File: src/rtl/hs_pkg.sv
// Shared definitions for the bit-serial half-subtractor datapath.
package hs_pkg;

  localparam int HS_MAX_WIDTH = 32;

  // Two-bit encoding; code 2'b11 is unused and recovers to IDLE.
  typedef enum logic [1:0] {
    IDLE  = 2'b00,
    SHIFT = 2'b01,
    DONE  = 2'b10
  } state_t;

endpackage

File: src/rtl/hs_cell.sv
// Combinational half subtractor: d = a - b (one bit), bo = borrow out.
module hs_cell (
  input  logic a,
  input  logic b,
  output logic d,
  output logic bo
);

  assign d  = a ^ b;
  assign bo = ~a & b;

endmodule

File: src/rtl/hs_serial_sub.sv
// Bit-serial unsigned subtractor, LSB first, one bit per clock.
// Two chained half-subtractor cells plus a registered borrow form the bit slice.
module hs_serial_sub
  import hs_pkg::*;
#(
  parameter int WIDTH = 8
) (
  input  logic             clk,
  input  logic             rst_n,
  input  logic             start,
  input  logic [WIDTH-1:0] a,
  input  logic [WIDTH-1:0] b,
  output logic             busy,
  output logic             done,
  output logic [WIDTH-1:0] diff,
  output logic             borrow_out
);

  localparam int CW = ($clog2(WIDTH + 1) < 1) ? 1 : $clog2(WIDTH + 1);
  localparam logic [CW-1:0] LAST = CW'(WIDTH - 1);

  state_t           state;
  logic [WIDTH-1:0] a_sr;
  logic [WIDTH-1:0] b_sr;
  logic [WIDTH-1:0] diff_sr;
  logic [WIDTH-1:0] diff_next;
  logic [CW-1:0]    cnt;
  logic             brw;

  logic d1, b1, d, b2, bout;

  hs_cell u_hs1 (
    .a  (a_sr[0]),
    .b  (b_sr[0]),
    .d  (d1),
    .bo (b1)
  );

  hs_cell u_hs2 (
    .a  (d1),
    .b  (brw),
    .d  (d),
    .bo (b2)
  );

  assign bout = b1 | b2;

  // NOTE: give every always_comb output a default first so no path leaves it unassigned and infers a latch.
  always_comb begin
    diff_next            = diff_sr >> 1;
    diff_next[WIDTH-1]   = d;
  end

  // NOTE: sequential state uses non-blocking assignments so every flop samples pre-edge values.
  always_ff @(posedge clk) begin
    if (!rst_n) begin
      state      <= IDLE;
      busy       <= 1'b0;
      done       <= 1'b0;
      diff       <= '0;
      borrow_out <= 1'b0;
      a_sr       <= '0;
      b_sr       <= '0;
      diff_sr    <= '0;
      cnt        <= '0;
      brw        <= 1'b0;
    end else begin
      done <= 1'b0;
      case (state)
        IDLE, DONE: begin
          if (start) begin
            a_sr  <= a;
            b_sr  <= b;
            brw   <= 1'b0;
            cnt   <= '0;
            state <= SHIFT;
            busy  <= 1'b1;
          end else begin
            state <= IDLE;
            busy  <= 1'b0;
          end
        end
        SHIFT: begin
          a_sr    <= a_sr >> 1;
          b_sr    <= b_sr >> 1;
          diff_sr <= diff_next;
          brw     <= bout;
          cnt     <= cnt + 1'b1;
          // Last bit: publish the assembled result together with the final borrow.
          if (cnt == LAST) begin
            diff       <= diff_next;
            borrow_out <= bout;
            state      <= DONE;
            busy       <= 1'b0;
            done       <= 1'b1;
          end
        end
        default: begin
          state <= IDLE;
          busy  <= 1'b0;
        end
      endcase
    end
  end

endmodule

File: config.mk
export PLATFORM = asap7
export DESIGN_NAME = hs_serial_sub
export DESIGN_NICKNAME = d
export VERILOG_FILES = /design/src/rtl/hs_pkg.sv /design/src/rtl/hs_cell.sv /design/src/rtl/hs_serial_sub.sv
export SDC_FILE = /design/constraint.sdc
export NUM_CORES = 1
export LEC_CHECK = 0
export BUFFER_PORTS_ARGS = -buffer_cell BUFx2_ASAP7_75t_R
export CELL_PAD_IN_SITES_DETAIL_PLACEMENT = 1
export CELL_PAD_IN_SITES_GLOBAL_PLACEMENT = 1
export CORE_ASPECT_RATIO = 0.9
export CORE_MARGIN = 1
export CORE_UTILIZATION = 49
export CORNER = BC
export CTS_CLUSTER_SIZE = 40
export DETAILED_ROUTE_END_ITERATION = 10
export GPL_ROUTABILITY_DRIVEN = 0
export PLACE_DENSITY = 0.95
export SETUP_SLACK_MARGIN = 50.0
export SLEW_MARGIN = 20
export SYNTH_ARGS = -nofsm -noshare
export SYNTH_HDL_FRONTEND = slang
export SYNTH_HIERARCHICAL = 1
export SYNTH_MINIMUM_KEEP_SIZE = 0
export SYNTH_SLANG_ARGS = --single-unit
export TNS_END_PERCENT = 10
File: constraint.sdc
# times in ps, capacitances in fF
create_clock -name clk -period 297 [get_ports clk]
set_input_delay 74.25 -clock clk [delete_from_list [all_inputs] [get_ports clk]]
set_output_delay 74.25 -clock clk [all_outputs]
set_load 2 [all_outputs]
# Yosys cells after proc, flatten, opt, wreduce, memory -nomap -nowiden
# Cells that the tools add are included.
[totals]
input_bits = 19
output_inout_bits = 11
register_bits = 42
[op_classes]
reduce_logical = 6
addsub = 1
muxes = 15
eq_ne = 5
bitwise = 7
[ops]
columns = ["cell", "n"]
rows = [
  ["one-hot mux 8 bit (2 select lines)", 2],
  ["two-way mux 8 bit", 2],
  ["one-hot mux 4 bit (2 select lines)", 1],
  ["AND reduction 2 bit", 3],
  ["two-way mux 1 bit", 5],
  ["adder 4 x 1 -> 4 bit, second input constant", 1],
  ["equality test 4 x 3 -> 1 bit, second input constant", 1],
  ["two-way mux 4 bit", 1],
  ["inequality test 2 bit, second input constant", 2],
  ["one-hot mux 1 bit (2 select lines)", 2],
  ["one-hot mux 2 bit (2 select lines)", 1],
  ["bitwise AND 1 bit", 2],
  ["equality test 2 x 1 -> 1 bit, second input constant", 1],
  ["equality test 2 bit, second input constant", 1],
  ["logical NOT 2 bit", 1],
  ["two-way mux 2 bit", 1],
  ["NOT 1 bit", 2],
  ["nonzero test 2 bit", 1],
  ["OR reduction 2 bit", 1],
  ["XOR 1 bit", 2],
  ["OR 1 bit", 1],
]

# Logic depth before layout (Yosys ltp)
# Gate-level depths: netlist of run 1.
[logic_depth]
word_depth = 5
ltp_mapped = 6

# By module
# Netlist of run 1, hierarchy kept.
[modules_own_cells]
columns = ["mod", "area_per_inst_um2", "cells_per_inst", "n_inst", "seq_area_each_um2"]
rows = [
  ["hs_serial_sub", 26.754, 198, 1, 11.664],
  ["hs_cell", 0.364, 3, 2, 0.000],
]

# Worst setup path after synthesis of run 1
# OpenSTA, ideal clock, no wires.
[synth_path]
path_type = "input-to-reg"
from = "in start"
to = "reg a_sr[2]"
cell_stages = 4
t_arrival_ps = 143.6
setup_slack_ps = 138.3
setup_ps = 15.1
cell_sequence = "AND2x2 -> BUFx2 -> AO32x1 -> OA21x2"
[synth_via]
elab_chain_cells = 2
[synth_lines]
columns = ["element", "line_no", "text"]
rows = [
  ["start: declaration", "hs_serial_sub.sv:10", "input logic start,"],
  ["inequality test 2 bit (no line)", "-", ""],
  ["AND reduction 2 bit (no line)", "-", ""],
  ["end signal: assignment", "hs_serial_sub.sv:84", "a_sr <= a_sr >> 1;"],
  ["end: declaration", "hs_serial_sub.sv:23", "logic [WIDTH-1:0] a_sr;"],
]
# No other way between the ends.
# A chain may end at the register's enable or synchronous reset.

==> results.md, run 1 <==
* Status: finished, final reports clean
* DRT antenna net count at 0
* Final setup violation count at 0
* Setup crit start: state[0]
* Routed length per instance at 1.87 µm
* M2 wire length at 185 µm
* Gr busiest metal: M2
* Sequential-to-total area share from yosys stat at 42.4%
* Final Instance Area at 30.6 µm²
* R2r setup slk at 105 ps
* Post-CTS setup buffers at 0
* Routed wl M4 at 45 µm
* CP Max Fanout at 23
* Grt ovf at 0
* Clock transition at the registers of the reported paths at 25 ps
* Startpoint types: register
* CTS Sinks at 40
* Die W at 9.89 µm
* Actual slew at the worst max-slew pin at 115 ps
* Die ar. at 90.1 µm²
* IO Count at 30
* Num CTS Buffers at 5
* Diode count at 0
* Grt M2 use at 15.4%
* Via count at 1960
* H-tree levels at 2
* Core area at 55.0 µm²
* Unique masters post-synth at 25
* Pwr Total at 395 µW
* CP max stage cell: DFFHQNx1
* Placed cell area at 29.9 µm²
* #FFs+latches synth at 40
* Layout cell share with drive strength beyond 1 at 47.6%
* P&R area growth vs syn at 11.3%
* R2r startpoint: state[1]
* VDD IR-drop max at 2.49 mV
* Clock Skew at 2.86 ps
* Hpwl dp at 343 µm
* Max_cap viols at 0
* Fin. Hold Viols at 0
* PwrDens at 12900 mW/mm²
* Required time worst endpoint at 223 ps
* M4 GRT Util at 2.29%
* CTS root buf: BUFx2
* Ys Warns at 34
* Post-synthesis area per instance at 0.135 µm²
* Nets at 244
* Starting density of the core at 50.0%
* Port Buf Inserts at 29
* CTS-repair resized insts at 0
* CTS tree: done
* Final period util at 71.3%
* Critical Path Max Stage Delay at 44 ps
* Hold Buf Count CTS at 0
* Post-Syn Nets at 223
* Vias in the first global route at 1911
* DRC violations left at 0
* Hold_sp: diff_sr[7]
* Setup Crit Path Kind: reg -> out
* Endpoint arrival time on the critical path at 137 ps
* Slew HR at 64.2%
* Max clock buf depth at 2
* Area of the mapped netlist at 27.5 µm²
* Crit. End Element: primary output
* 1st-pass router iterations at 4
* Fin. max-slew vios at 0
* M3 wire length at 265 µm
* Initial drt markers at 57
* Maximum clock rate at 4.72 GHz
* Worst skew pair latency at 39 ps
* Final TNS setup at 0 ps
* Global-route wire length before repair at 842 µm
* Total leakage power at 19.3 nW
* Final Routed Wirelength at 518 µm
* Cell Chain, Critical Path: INVx2 > BUFx2
* RSZ-0062 raised after global routing: no
* Row Count at 26
* M3 GRT Util at 15.2%
* Die Height at 9.11 µm
* Tmin final at 212 ps
* Largest net degree at the start of global routing at 42
* Synth Instances at 204
* Worst hold path type: reg -> reg
* Vias/cell at 7.08
* Total GRT Usage at 7.30%
## per-layer routing
metal,vias to the layer above,part of all wire [%]
M3,121,51
M4,28,8.7
M1,764,-
M2,1047,36
M6,0,0
M5,0,4.1
M7,-,0
## synth_stat cells, drive strengths merged
master / count / area [µm²]
AND3: 3 / 0.262
OR4: 1 / 0.102
NOR2: 1 / 0.0875
AND5: 1 / 0.117
OR2: 1 / 0.0875
XOR2: 2 / 0.350
NAND2: 1 / 0.0875
AND2: 7 / 0.729
DFFHQN: 40 / 11.7
AND4: 3 / 0.306
INV: 42 / 1.85
BUF: 19 / 1.55
AO31: 1 / 0.233
OR3: 9 / 0.787
OA221: 8 / 1.87
OA21: 19 / 1.94
AO32: 15 / 1.75
OA211: 29 / 3.38
OA31: 1 / 0.219
OR5: 1 / 0.117
## cell usage in the layout, fill, tap and decap left out
master | synthesis | final
INVx2 | 1 | 1
OA221x2 | 8 | 8
BUFx3 | 3 | 4
OR5x1 | 1 | 1
OA21x2 | 19 | 19
AO32x1 | 15 | 15
NAND2x1 | 1 | 1
OA31x2 | 1 | 1
AO31x2 | 1 | 1
INVx1 | 41 | 41
AND2x4 | 2 | 2
OR3x1 | 9 | 9
OR2x2 | 1 | 1
AND4x1 | 3 | 3
XOR2x1 | 2 | 2
OR4x1 | 1 | 1
OA211x2 | 29 | 29
AND5x1 | 1 | 1
AND3x1 | 3 | 3
NOR2x1 | 1 | 1
DFFHQNx1 | 40 | 40
BUFx12 | 0 | 1
AND2x2 | 5 | 5
BUFx2 | 14 | 35
## power by group
| part | internal [mW] | switching (mW) |
|---|---|---|
| combinational | 0.0314 | 0.0312 |
| sequential | 0.215 | 0.00385 |
| clock | 0.0498 | 0.0637 |
| total | 0.296 | 0.0987 |
## through the flow
| stage | hold WS [ps] | std cells | worst slack, ps | utilization, % |
|---|---|---|---|---|
| 2_1_floorplan | 50.1 | 204 | 138 | - |
| 3_3_place_gp | 50.9 | 270 | 105 | 54.4 |
| 3_5_place_dp | 51.2 | 270 | 104 | 54.4 |
| 4_1_cts | 52.2 | 277 | 85.7 | 55.6 |
| 5_1_grt | 53.5 | 277 | 81.6 | 55.6 |
| 6_report | 52.5 | 277 | 85.3 | 55.6 |
## worst paths after layout
check,to,depth (start not counted)
setup / recovery,busy,2
hold / removal,diff_sr[7],2
setup reg to reg,cnt[3],3
hold reg to reg,diff_sr[7],2
## cells by family (layout without fill, tap and decap cells)
logic type / Yosys count / count (layout) / synth area share (%)
AO/OA/AOI/OAI: 73 / 73 / 34.2
XOR/XNOR: 2 / 2 / 1.27
buffers and inverters: 61 / 82 / 12.4
flip-flops: 40 / 40 / 42.4
AND/OR/NAND/NOR: 28 / 28 / 9.76
## state kept, by name (all words and copies together) (netlist names)
name	count
brw	1
diff	8
cnt	4
diff_sr	7
borrow_out	1
state	2
a_sr	8
done	1
b_sr	8
## area by class of cell
cell class,count,area [µm²]
Tap cell,52,1.52
Timing Repair Buffer,33,2.46
Sequential cell,40,11.7
Multi-Input combinational cell,103,12.4
Fill cell,390,24.4
Inverter,42,1.85
Clock buffer,7,0.671
## worst max-delay path: cells and delay by family, from the launching register on
family	cells	cell delay, ps
flops	1	44
buf+inv	2	53
(Power assumes the default switching activity.)
==> inputs of run 2 (changes only) <==
--- a/config.mk
+++ b/config.mk
@@ -5,17 +5,18 @@
 export SDC_FILE = /design/constraint.sdc
 export NUM_CORES = 1
 export LEC_CHECK = 0
+export ABC_AREA = 1
 export BUFFER_PORTS_ARGS = -buffer_cell BUFx2_ASAP7_75t_R
 export CELL_PAD_IN_SITES_DETAIL_PLACEMENT = 1
 export CELL_PAD_IN_SITES_GLOBAL_PLACEMENT = 1
 export CORE_ASPECT_RATIO = 0.9
 export CORE_MARGIN = 1
-export CORE_UTILIZATION = 49
+export CORE_UTILIZATION = 45
 export CORNER = BC
 export CTS_CLUSTER_SIZE = 40
 export DETAILED_ROUTE_END_ITERATION = 10
 export GPL_ROUTABILITY_DRIVEN = 0
-export PLACE_DENSITY = 0.95
+export PLACE_DENSITY = 0.91
 export SETUP_SLACK_MARGIN = 50.0
 export SLEW_MARGIN = 20
 export SYNTH_ARGS = -nofsm -noshare
==> constraint.sdc (replaced) <==
# times in ps, capacitances in fF
create_clock -name clk -period 210 [get_ports clk]
set_input_delay 52.5 -clock clk [delete_from_list [all_inputs] [get_ports clk]]
set_output_delay 52.5 -clock clk [all_outputs]
set_load 2 [all_outputs]
==> results.md, run 2 <==
* Worst Path Buf+Inv at 2 (unchanged)
* Clock transition at the registers of the reported paths at 28 ps (was 25 ps)
* P&R area growth vs syn at 19.6% (was 11.3%)
* Grt ovf at 0 (unchanged)
* Num CTS Buffers at 5 (unchanged)
* H-tree levels at 2 (unchanged)
* Starting density of the core at 45.9% (was 50.0%)
* Cell Chain, Critical Path: INVx2 > BUFx3 (was INVx2 > BUFx2)
* Final setup violation count at 0 (unchanged)
* Register-to-Register Path Depth at 5 (was 3)
* Hold path depth at 3 (was 2)
* CTS tree: done (unchanged)
* Global-route wire length before repair at 763 µm (was 842 µm)
* Crit path max-delay family: flip-flops (was buffers and inverters)
* Synth Instances at 210 (was 204)
* Top sig layer: M5 (unchanged)
* R2r startpoint: state[0] (was state[1])
* Sequential-to-total area share from yosys stat at 42.5% (was 42.4%)
* Final Routed Wirelength at 455 µm (was 518 µm)
* M2 wire length at 175 µm (was 185 µm)
* Synth top area share at 42.5% (was 42.4%)
* Routed length per instance at 1.48 µm (was 1.87 µm)
* CP max stage cell: DFFHQNx2 (was DFFHQNx1)
* Layout cell share with drive strength beyond 1 at 27.3% (was 47.6%)
* FFs w/ async S/R, synth at 0% (unchanged)
* CTS Sinks at 40 (unchanged)
* Actual slew at the worst max-slew pin at 62.3 ps (was 115 ps)
* Vias in the first global route at 1855 (was 1911)
* VDD IR-drop max at 4.62 mV (was 2.49 mV)
* Worst hold path type: in -> reg (was reg -> reg)
* Top cells by area, synth: DFFHQNx1 (42%), AOI21x1 (11%), NAND2x1 (9.9%) (was DFFHQNx1 (42%), OA211x2 (12%), OA21x2 (7.1%))
* Commonest cells post-synth: INVx1 (43), DFFHQNx1 (40), NAND2x1 (31) (was INVx1 (41), DFFHQNx1 (40), OA211x2 (29))
* M3 wire length at 226 µm (was 265 µm)
* Tmin final at 162 ps
* Hpwl dp at 338 µm (was 343 µm)
* Endpoint arrival time on the critical path at 110 ps (was 137 ps)
* Clock Skew at 3.29 ps (was 2.86 ps)
* Initial drt markers at 21 (was 57)
* Post-Syn Nets at 229 (was 223)
* Main flop type after synthesis: DFFHQNx1 (unchanged)
* Ys Warns at 34 (unchanged)
* Reg-to-reg endpoint: diff_sr[2] (was cnt[3])
* Die Height at 9.41 µm (was 9.11 µm)
* Nets at 271 (was 244)
* Routed wl M4 at 41 µm (was 45 µm)
* Max_cap viols at 0 (unchanged)
* Total leakage power at 19.0 nW (was 19.3 nW)
* Commonest non-fill, non-tap cells in the layout: INVx1 (42), DFFHQNx1 (39), BUFx2 (33) (was INVx1 (41), DFFHQNx1 (40), BUFx2 (35))
* Row Count at 27 (was 26)
* Biggest area consumer among synthesized cells: DFFHQNx1 (unchanged)
* Critical Path Max Stage Delay at 48 ps (was 44 ps)
* Port Buf Inserts at 29 (unchanged)
* Largest net degree at the start of global routing at 20 (was 42)
* Status: finished, final reports clean (unchanged)
* R2r setup slk at 51 ps (was 105 ps)
* Area of the mapped netlist at 27.5 µm² (about the same)
* Final period util at 77.2%
* Unique masters post-synth at 22 (was 25)
* Startpoint types: register (unchanged)
* Core area at 59.8 µm² (was 55.0 µm²)
* Final TNS setup at 0 ps (unchanged)
* DRC violations left at 0 (unchanged)
* Via count at 1777 (was 1960)
* Count leader, synth: INVx1 (unchanged)
* Fin. Hold Viols at 0 (unchanged)
* Setup Crit Path Kind: reg -> out (unchanged)
* Vias/cell at 5.79 (was 7.08)
* Maximum clock rate at 6.17 GHz
* #FFs+latches synth at 40 (unchanged)
* Crit. End Element: primary output (unchanged)
* DRT antenna net count at 0 (unchanged)
* 1st-pass router iterations at 3 (was 4)
* CTS root buf: BUFx2 (unchanged)
* Post-synthesis area per instance at 0.131 µm² (was 0.135 µm²)
* Worst slack, placed at 39.5 ps (was 104 ps)
* Most common cell after layout, fill and taps aside: INVx1 (unchanged)
* PwrDens at 19200 mW/mm² (was 12900 mW/mm²)
* Hold EP: a_sr[5] (was diff_sr[7])
* Max clock buf depth at 2 (unchanged)
* Hold Buf Count CTS at 0 (unchanged)
* Diode count at 0 (unchanged)
* Worst Slack Setup Final at 47.9 ps (was 85.3 ps)
* Fin. max-slew vios at 0 (unchanged)
* IO Count at 30 (unchanged)
* Worst skew pair latency at 39 ps (about the same)
* Die ar. at 96.3 µm² (was 90.1 µm²)
* Total GRT Usage at 6.22% (was 7.30%)
* Slew HR at 80.5% (was 64.2%)
* Top Registers: a_sr (8), b_sr (8), diff (8) (unchanged)
* CP Max Fanout at 2 (was 23)
* Hold_sp: a[5] (was diff_sr[7])
* RSZ-0062 raised after global routing: yes (was no)
* Die W at 10.2 µm (was 9.89 µm)
* Required time worst endpoint at 158 ps (was 223 ps)
## run 2: cell types whose count changed in the layout (fill, tap and decap cells not counted), moves of 5 or more
cell,previous run,this run
OA221x2,8,0
BUFx3,4,14
NAND2x1,1,30
OA21x2,19,7
AOI21x1,0,27
NOR2x1,1,8
OAI21x1,0,7
AO32x1,15,0
AOI22x1,0,14
OA211x2,29,0
AO21x1,0,5
OR3x1,9,0
## run 2: what timing repair did
| item | 4_1_cts | 5_1_grt |
|---|---|---|
| endpoints found under the setup margin | 16 | 43 |
| setup buffers | 2 | 6 |
| cloned | 0 | 0 |
| resized for setup | 3 | 2 |
| endpoints found under the hold margin | 0 | 0 |
## run 2: cell families (layout without fill, tap and decap cells)
logic type	count (synthesis)	in the layout	synth area share, %
AO/OA/AOI/OAI	65	65	28.8
buffers and inverters	53	96	9.87
AND/OR/NAND/NOR	50	50	17.6
flip-flops	40	40	42.5
XOR/XNOR	2	2	1.27
## run 2: worst max-delay path by stage
| stage | from | end | cells past startpoint |
|---|---|---|---|
| after floorplan | state[0] | cnt[0] | 5 |
| after global placement | state[0] | diff[3] | 5 |
| after detailed placement | state[0] | diff[3] | 5 |
| after CTS | state[0] | busy | 2 |
| after global routing | state[0] | busy | 2 |
| final | state[0] | busy | 2 |
## run 2: area by class of cell
class / instances / area [µm²]
well taps: 54 / 1.57
flip-flops and latches: 40 / 11.7
repair buffers: 43 / 3.41
inverters: 45 / 2.03
fillers: 440 / 27.0
clock buffers: 8 / 0.948
multi-input cells: 117 / 13.2
## run 2: power breakdown
group          internal [mW]  switching, mW  total, mW  leakage (nW)
registers              0.305        0.00787      0.313          6.57
logic                 0.0454         0.0684      0.114          11.7
clock network          0.108         0.0959      0.204         0.761
## run 2: metal layers
metal	vias to the layer above	global-route usage [%]
M3	66	12.3
M4	14	3.27
M6	0	0
M2	952	12.9
M1	745	-
M5	0	1.87
M7	-	0
## run 2: tightest hold or removal path, delay by kind of cell
| kind | cells | cell delay (ps) |
|---|---|---|
| AOI/OAI and AO/OA | 2 | 13 |
| buffers and inverters | 1 | 11 |
## run 2: stage by stage
step                total power [mW]  cells  hold slack [ps]  utilization [%]  cell area, µm²
detailed placement             0.427    291             36.8             51.8            31.0
floorplan                      0.410    210             35.1                -            27.5
finish                         0.630    307             23.8             54.9            32.8
global placement               0.425    291             36.1             51.8            31.0
global route                   0.647    307             22.1             54.9            32.8
CTS                            0.626    301             22.7             53.7            32.1
==> inputs of run 3 (changes only) <==
==> constraint.sdc (replaced) <==
# times in ps, capacitances in fF
create_clock -name clk -period 160 [get_ports clk]
set_input_delay 40 -clock clk [delete_from_list [all_inputs] [get_ports clk]]
set_output_delay 40 -clock clk [all_outputs]
set_load 2 [all_outputs]
==> results.md, run 3 (synthesized netlist as in run 2, its figures left out) <==
* Hpwl dp at 346 µm (was 338 µm)
* Die Height at 9.41 µm (unchanged)
* Crit. End Element: primary output (unchanged)
* Routed length per instance at 1.54 µm (was 1.48 µm)
* Final setup violation count at 0 (unchanged)
* Hold_sp: b[5] (was a[5])
* Worst slack, placed at 6.55 ps (was 39.5 ps)
* Required time worst endpoint at 120 ps (was 158 ps)
* H-tree levels at 2 (unchanged)
* Num CTS Buffers at 5 (unchanged)
* Clock Skew at 3.37 ps (was 3.29 ps)
* P&R area growth vs syn at 25.3% (was 19.6%)
* Max_cap viols at 0 (unchanged)
* Most common cell after layout, fill and taps aside: DFFHQNx1 (was INVx1)
* Actual slew at the worst max-slew pin at 52.7 ps (was 62.3 ps)
* DP Cell Count at 296 (was 291)
* Max clock buf depth at 2 (unchanged)
* Tmin final at 151 ps
* Total GRT Usage at 6.74% (was 6.22%)
* Worst Slack Setup Final at 9.00 ps (was 47.9 ps)
* Hold EP: b_sr[5] (was a_sr[5])
* R2r setup slk at 10 ps (was 51 ps)
* Post-route insts no fill at 318 (was 307)
* Layout cell share with drive strength beyond 1 at 33.0% (was 27.3%)
* DRC violations left at 0 (unchanged)
* Startpoint types: register (unchanged)
* Die W at 10.2 µm (unchanged)
* Diode count at 0 (unchanged)
* Fin. max-slew vios at 0 (unchanged)
* Nets at 282 (was 271)
* Commonest non-fill, non-tap cells in the layout: DFFHQNx1 (39), INVx1 (36), BUFx2 (33) (was INVx1 (42), DFFHQNx1 (39), BUFx2 (33))
* Row Count at 27 (unchanged)
* DRT antenna net count at 0 (unchanged)
* WHS at 10.2 ps (was 23.8 ps)
* VDD IR-drop max at 7.82 mV (was 4.62 mV)
* Final TNS setup at 0 ps (unchanged)
* 1st-pass router iterations at 3 (unchanged)
* Initial drt markers at 9 (was 21)
* Via count at 1852 (was 1777)
* Setup Crit Path Kind: reg -> out (unchanged)
* CP Max Fanout at 2 (unchanged)
* Top Registers: a_sr (8), b_sr (8), diff (8) (unchanged)
* M4 GRT Util at 2.92% (was 3.27%)
* Core area at 59.8 µm² (unchanged)
* CTS Sinks at 40 (unchanged)
* Largest net degree at the start of global routing at 17 (was 20)
* M3 GRT Util at 13.9% (was 12.3%)
* Port Buf Inserts at 29 (unchanged)
* Starting density of the core at 45.9% (unchanged)
* CTS tree: done (unchanged)
* Endpoint arrival time on the critical path at 111 ps (was 110 ps)
* Final Routed Wirelength at 491 µm (was 455 µm)
* Fin. Hold Viols at 0 (unchanged)
* Clock transition at the registers of the reported paths at 29 ps (was 28 ps)
* Grt M2 use at 14.0% (was 12.9%)
* IO Count at 30 (unchanged)
* Hold Buf Count CTS at 0 (unchanged)
* Vias/cell at 5.82 (was 5.79)
* Grt ovf at 0 (unchanged)
* Final period util at 94.4%
* Maximum clock rate at 6.62 GHz
* Total leakage power at 20.8 nW (was 19.0 nW)
* Reg-to-reg endpoint: a_sr[6] (was diff_sr[2])
* Status: finished, final reports clean (unchanged)
* PwrDens at 25600 mW/mm² (was 19200 mW/mm²)
* Hold path depth at 3 (unchanged)
* Register-to-Register Path Depth at 6 (was 5)
* Vias in the first global route at 1911 (was 1855)
* Worst hold path type: in -> reg (unchanged)
* Slew HR at 83.5% (was 80.5%)
* Global-route wire length before repair at 819 µm (was 763 µm)
* Die ar. at 96.3 µm² (unchanged)
* Gr busiest metal: M2 (unchanged)
* Worst skew pair latency at 40 ps (was 39 ps)
* R2r startpoint: state[0] (unchanged)
* CTS root buf: BUFx2 (unchanged)
* RSZ-0062 raised after global routing: yes (unchanged)
run 3: what timing repair did:
item / CTS / global route
endpoints found under the setup margin: 51 / 51
setup buffers: 5 / 6
pin swaps: 1 / 0
gates resized for setup: 12 / 4
gates cloned: 2 / 1
run 3: worst max-delay path, cell delays in order (launching register included):
cell	delay [ps]
DFFHQNx2	48
INVx2	9
BUFx3	14
run 3: worst max-delay path by stage:
stage | startpoint | endpoint | slack (ps) | depth (start not counted)
CTS | state[0] | busy | 9 | 2
detailed placement | state[0] | borrow_out | 7 | 6
global placement | state[0] | borrow_out | 11 | 6
floorplan | state[0] | cnt[0] | 5 | 5
finish | state[0] | busy | 9 | 2
global route | state[0] | busy | 4 | 2
run 3: layout make-up:
class	instances	area [µm²]
inverter	45	2.13
clock inverter	1	0.0729
clock buffer	7	1.04
fill	433	25.4
tap	54	1.57
timing repair buffer	54	4.67
multi-input combinational	117	13.3
sequential	40	11.7
run 3: per-layer routing:
layer / vias up / part of all wire [%] / routed length [µm]
M6: 0 / 0 / 0
M5: 0 / 2.0 / 10
M3: 64 / 51 / 248
M7: - / 0 / 0
M4: 12 / 7.3 / 36
M2: 1008 / 40 / 196
M1: 768 / - / -
run 3: where the power goes:
part           switching (mW)  internal [mW]  leakage, nW
logic                  0.0941         0.0685         13.3
registers              0.0110          0.400         6.57
clock network           0.137          0.172        0.951
run 3: per-stage QoR:
stage / util (%) / area (µm²) / power [mW]
3_3_place_gp: 52.9 / 31.6 / 0.565
3_5_place_dp: 52.9 / 31.6 / 0.566
2_1_floorplan: - / 27.5 / 0.538
4_1_cts: 56.4 / 33.8 / 0.878
6_report: 57.5 / 34.4 / 0.882
5_1_grt: 57.5 / 34.4 / 0.903
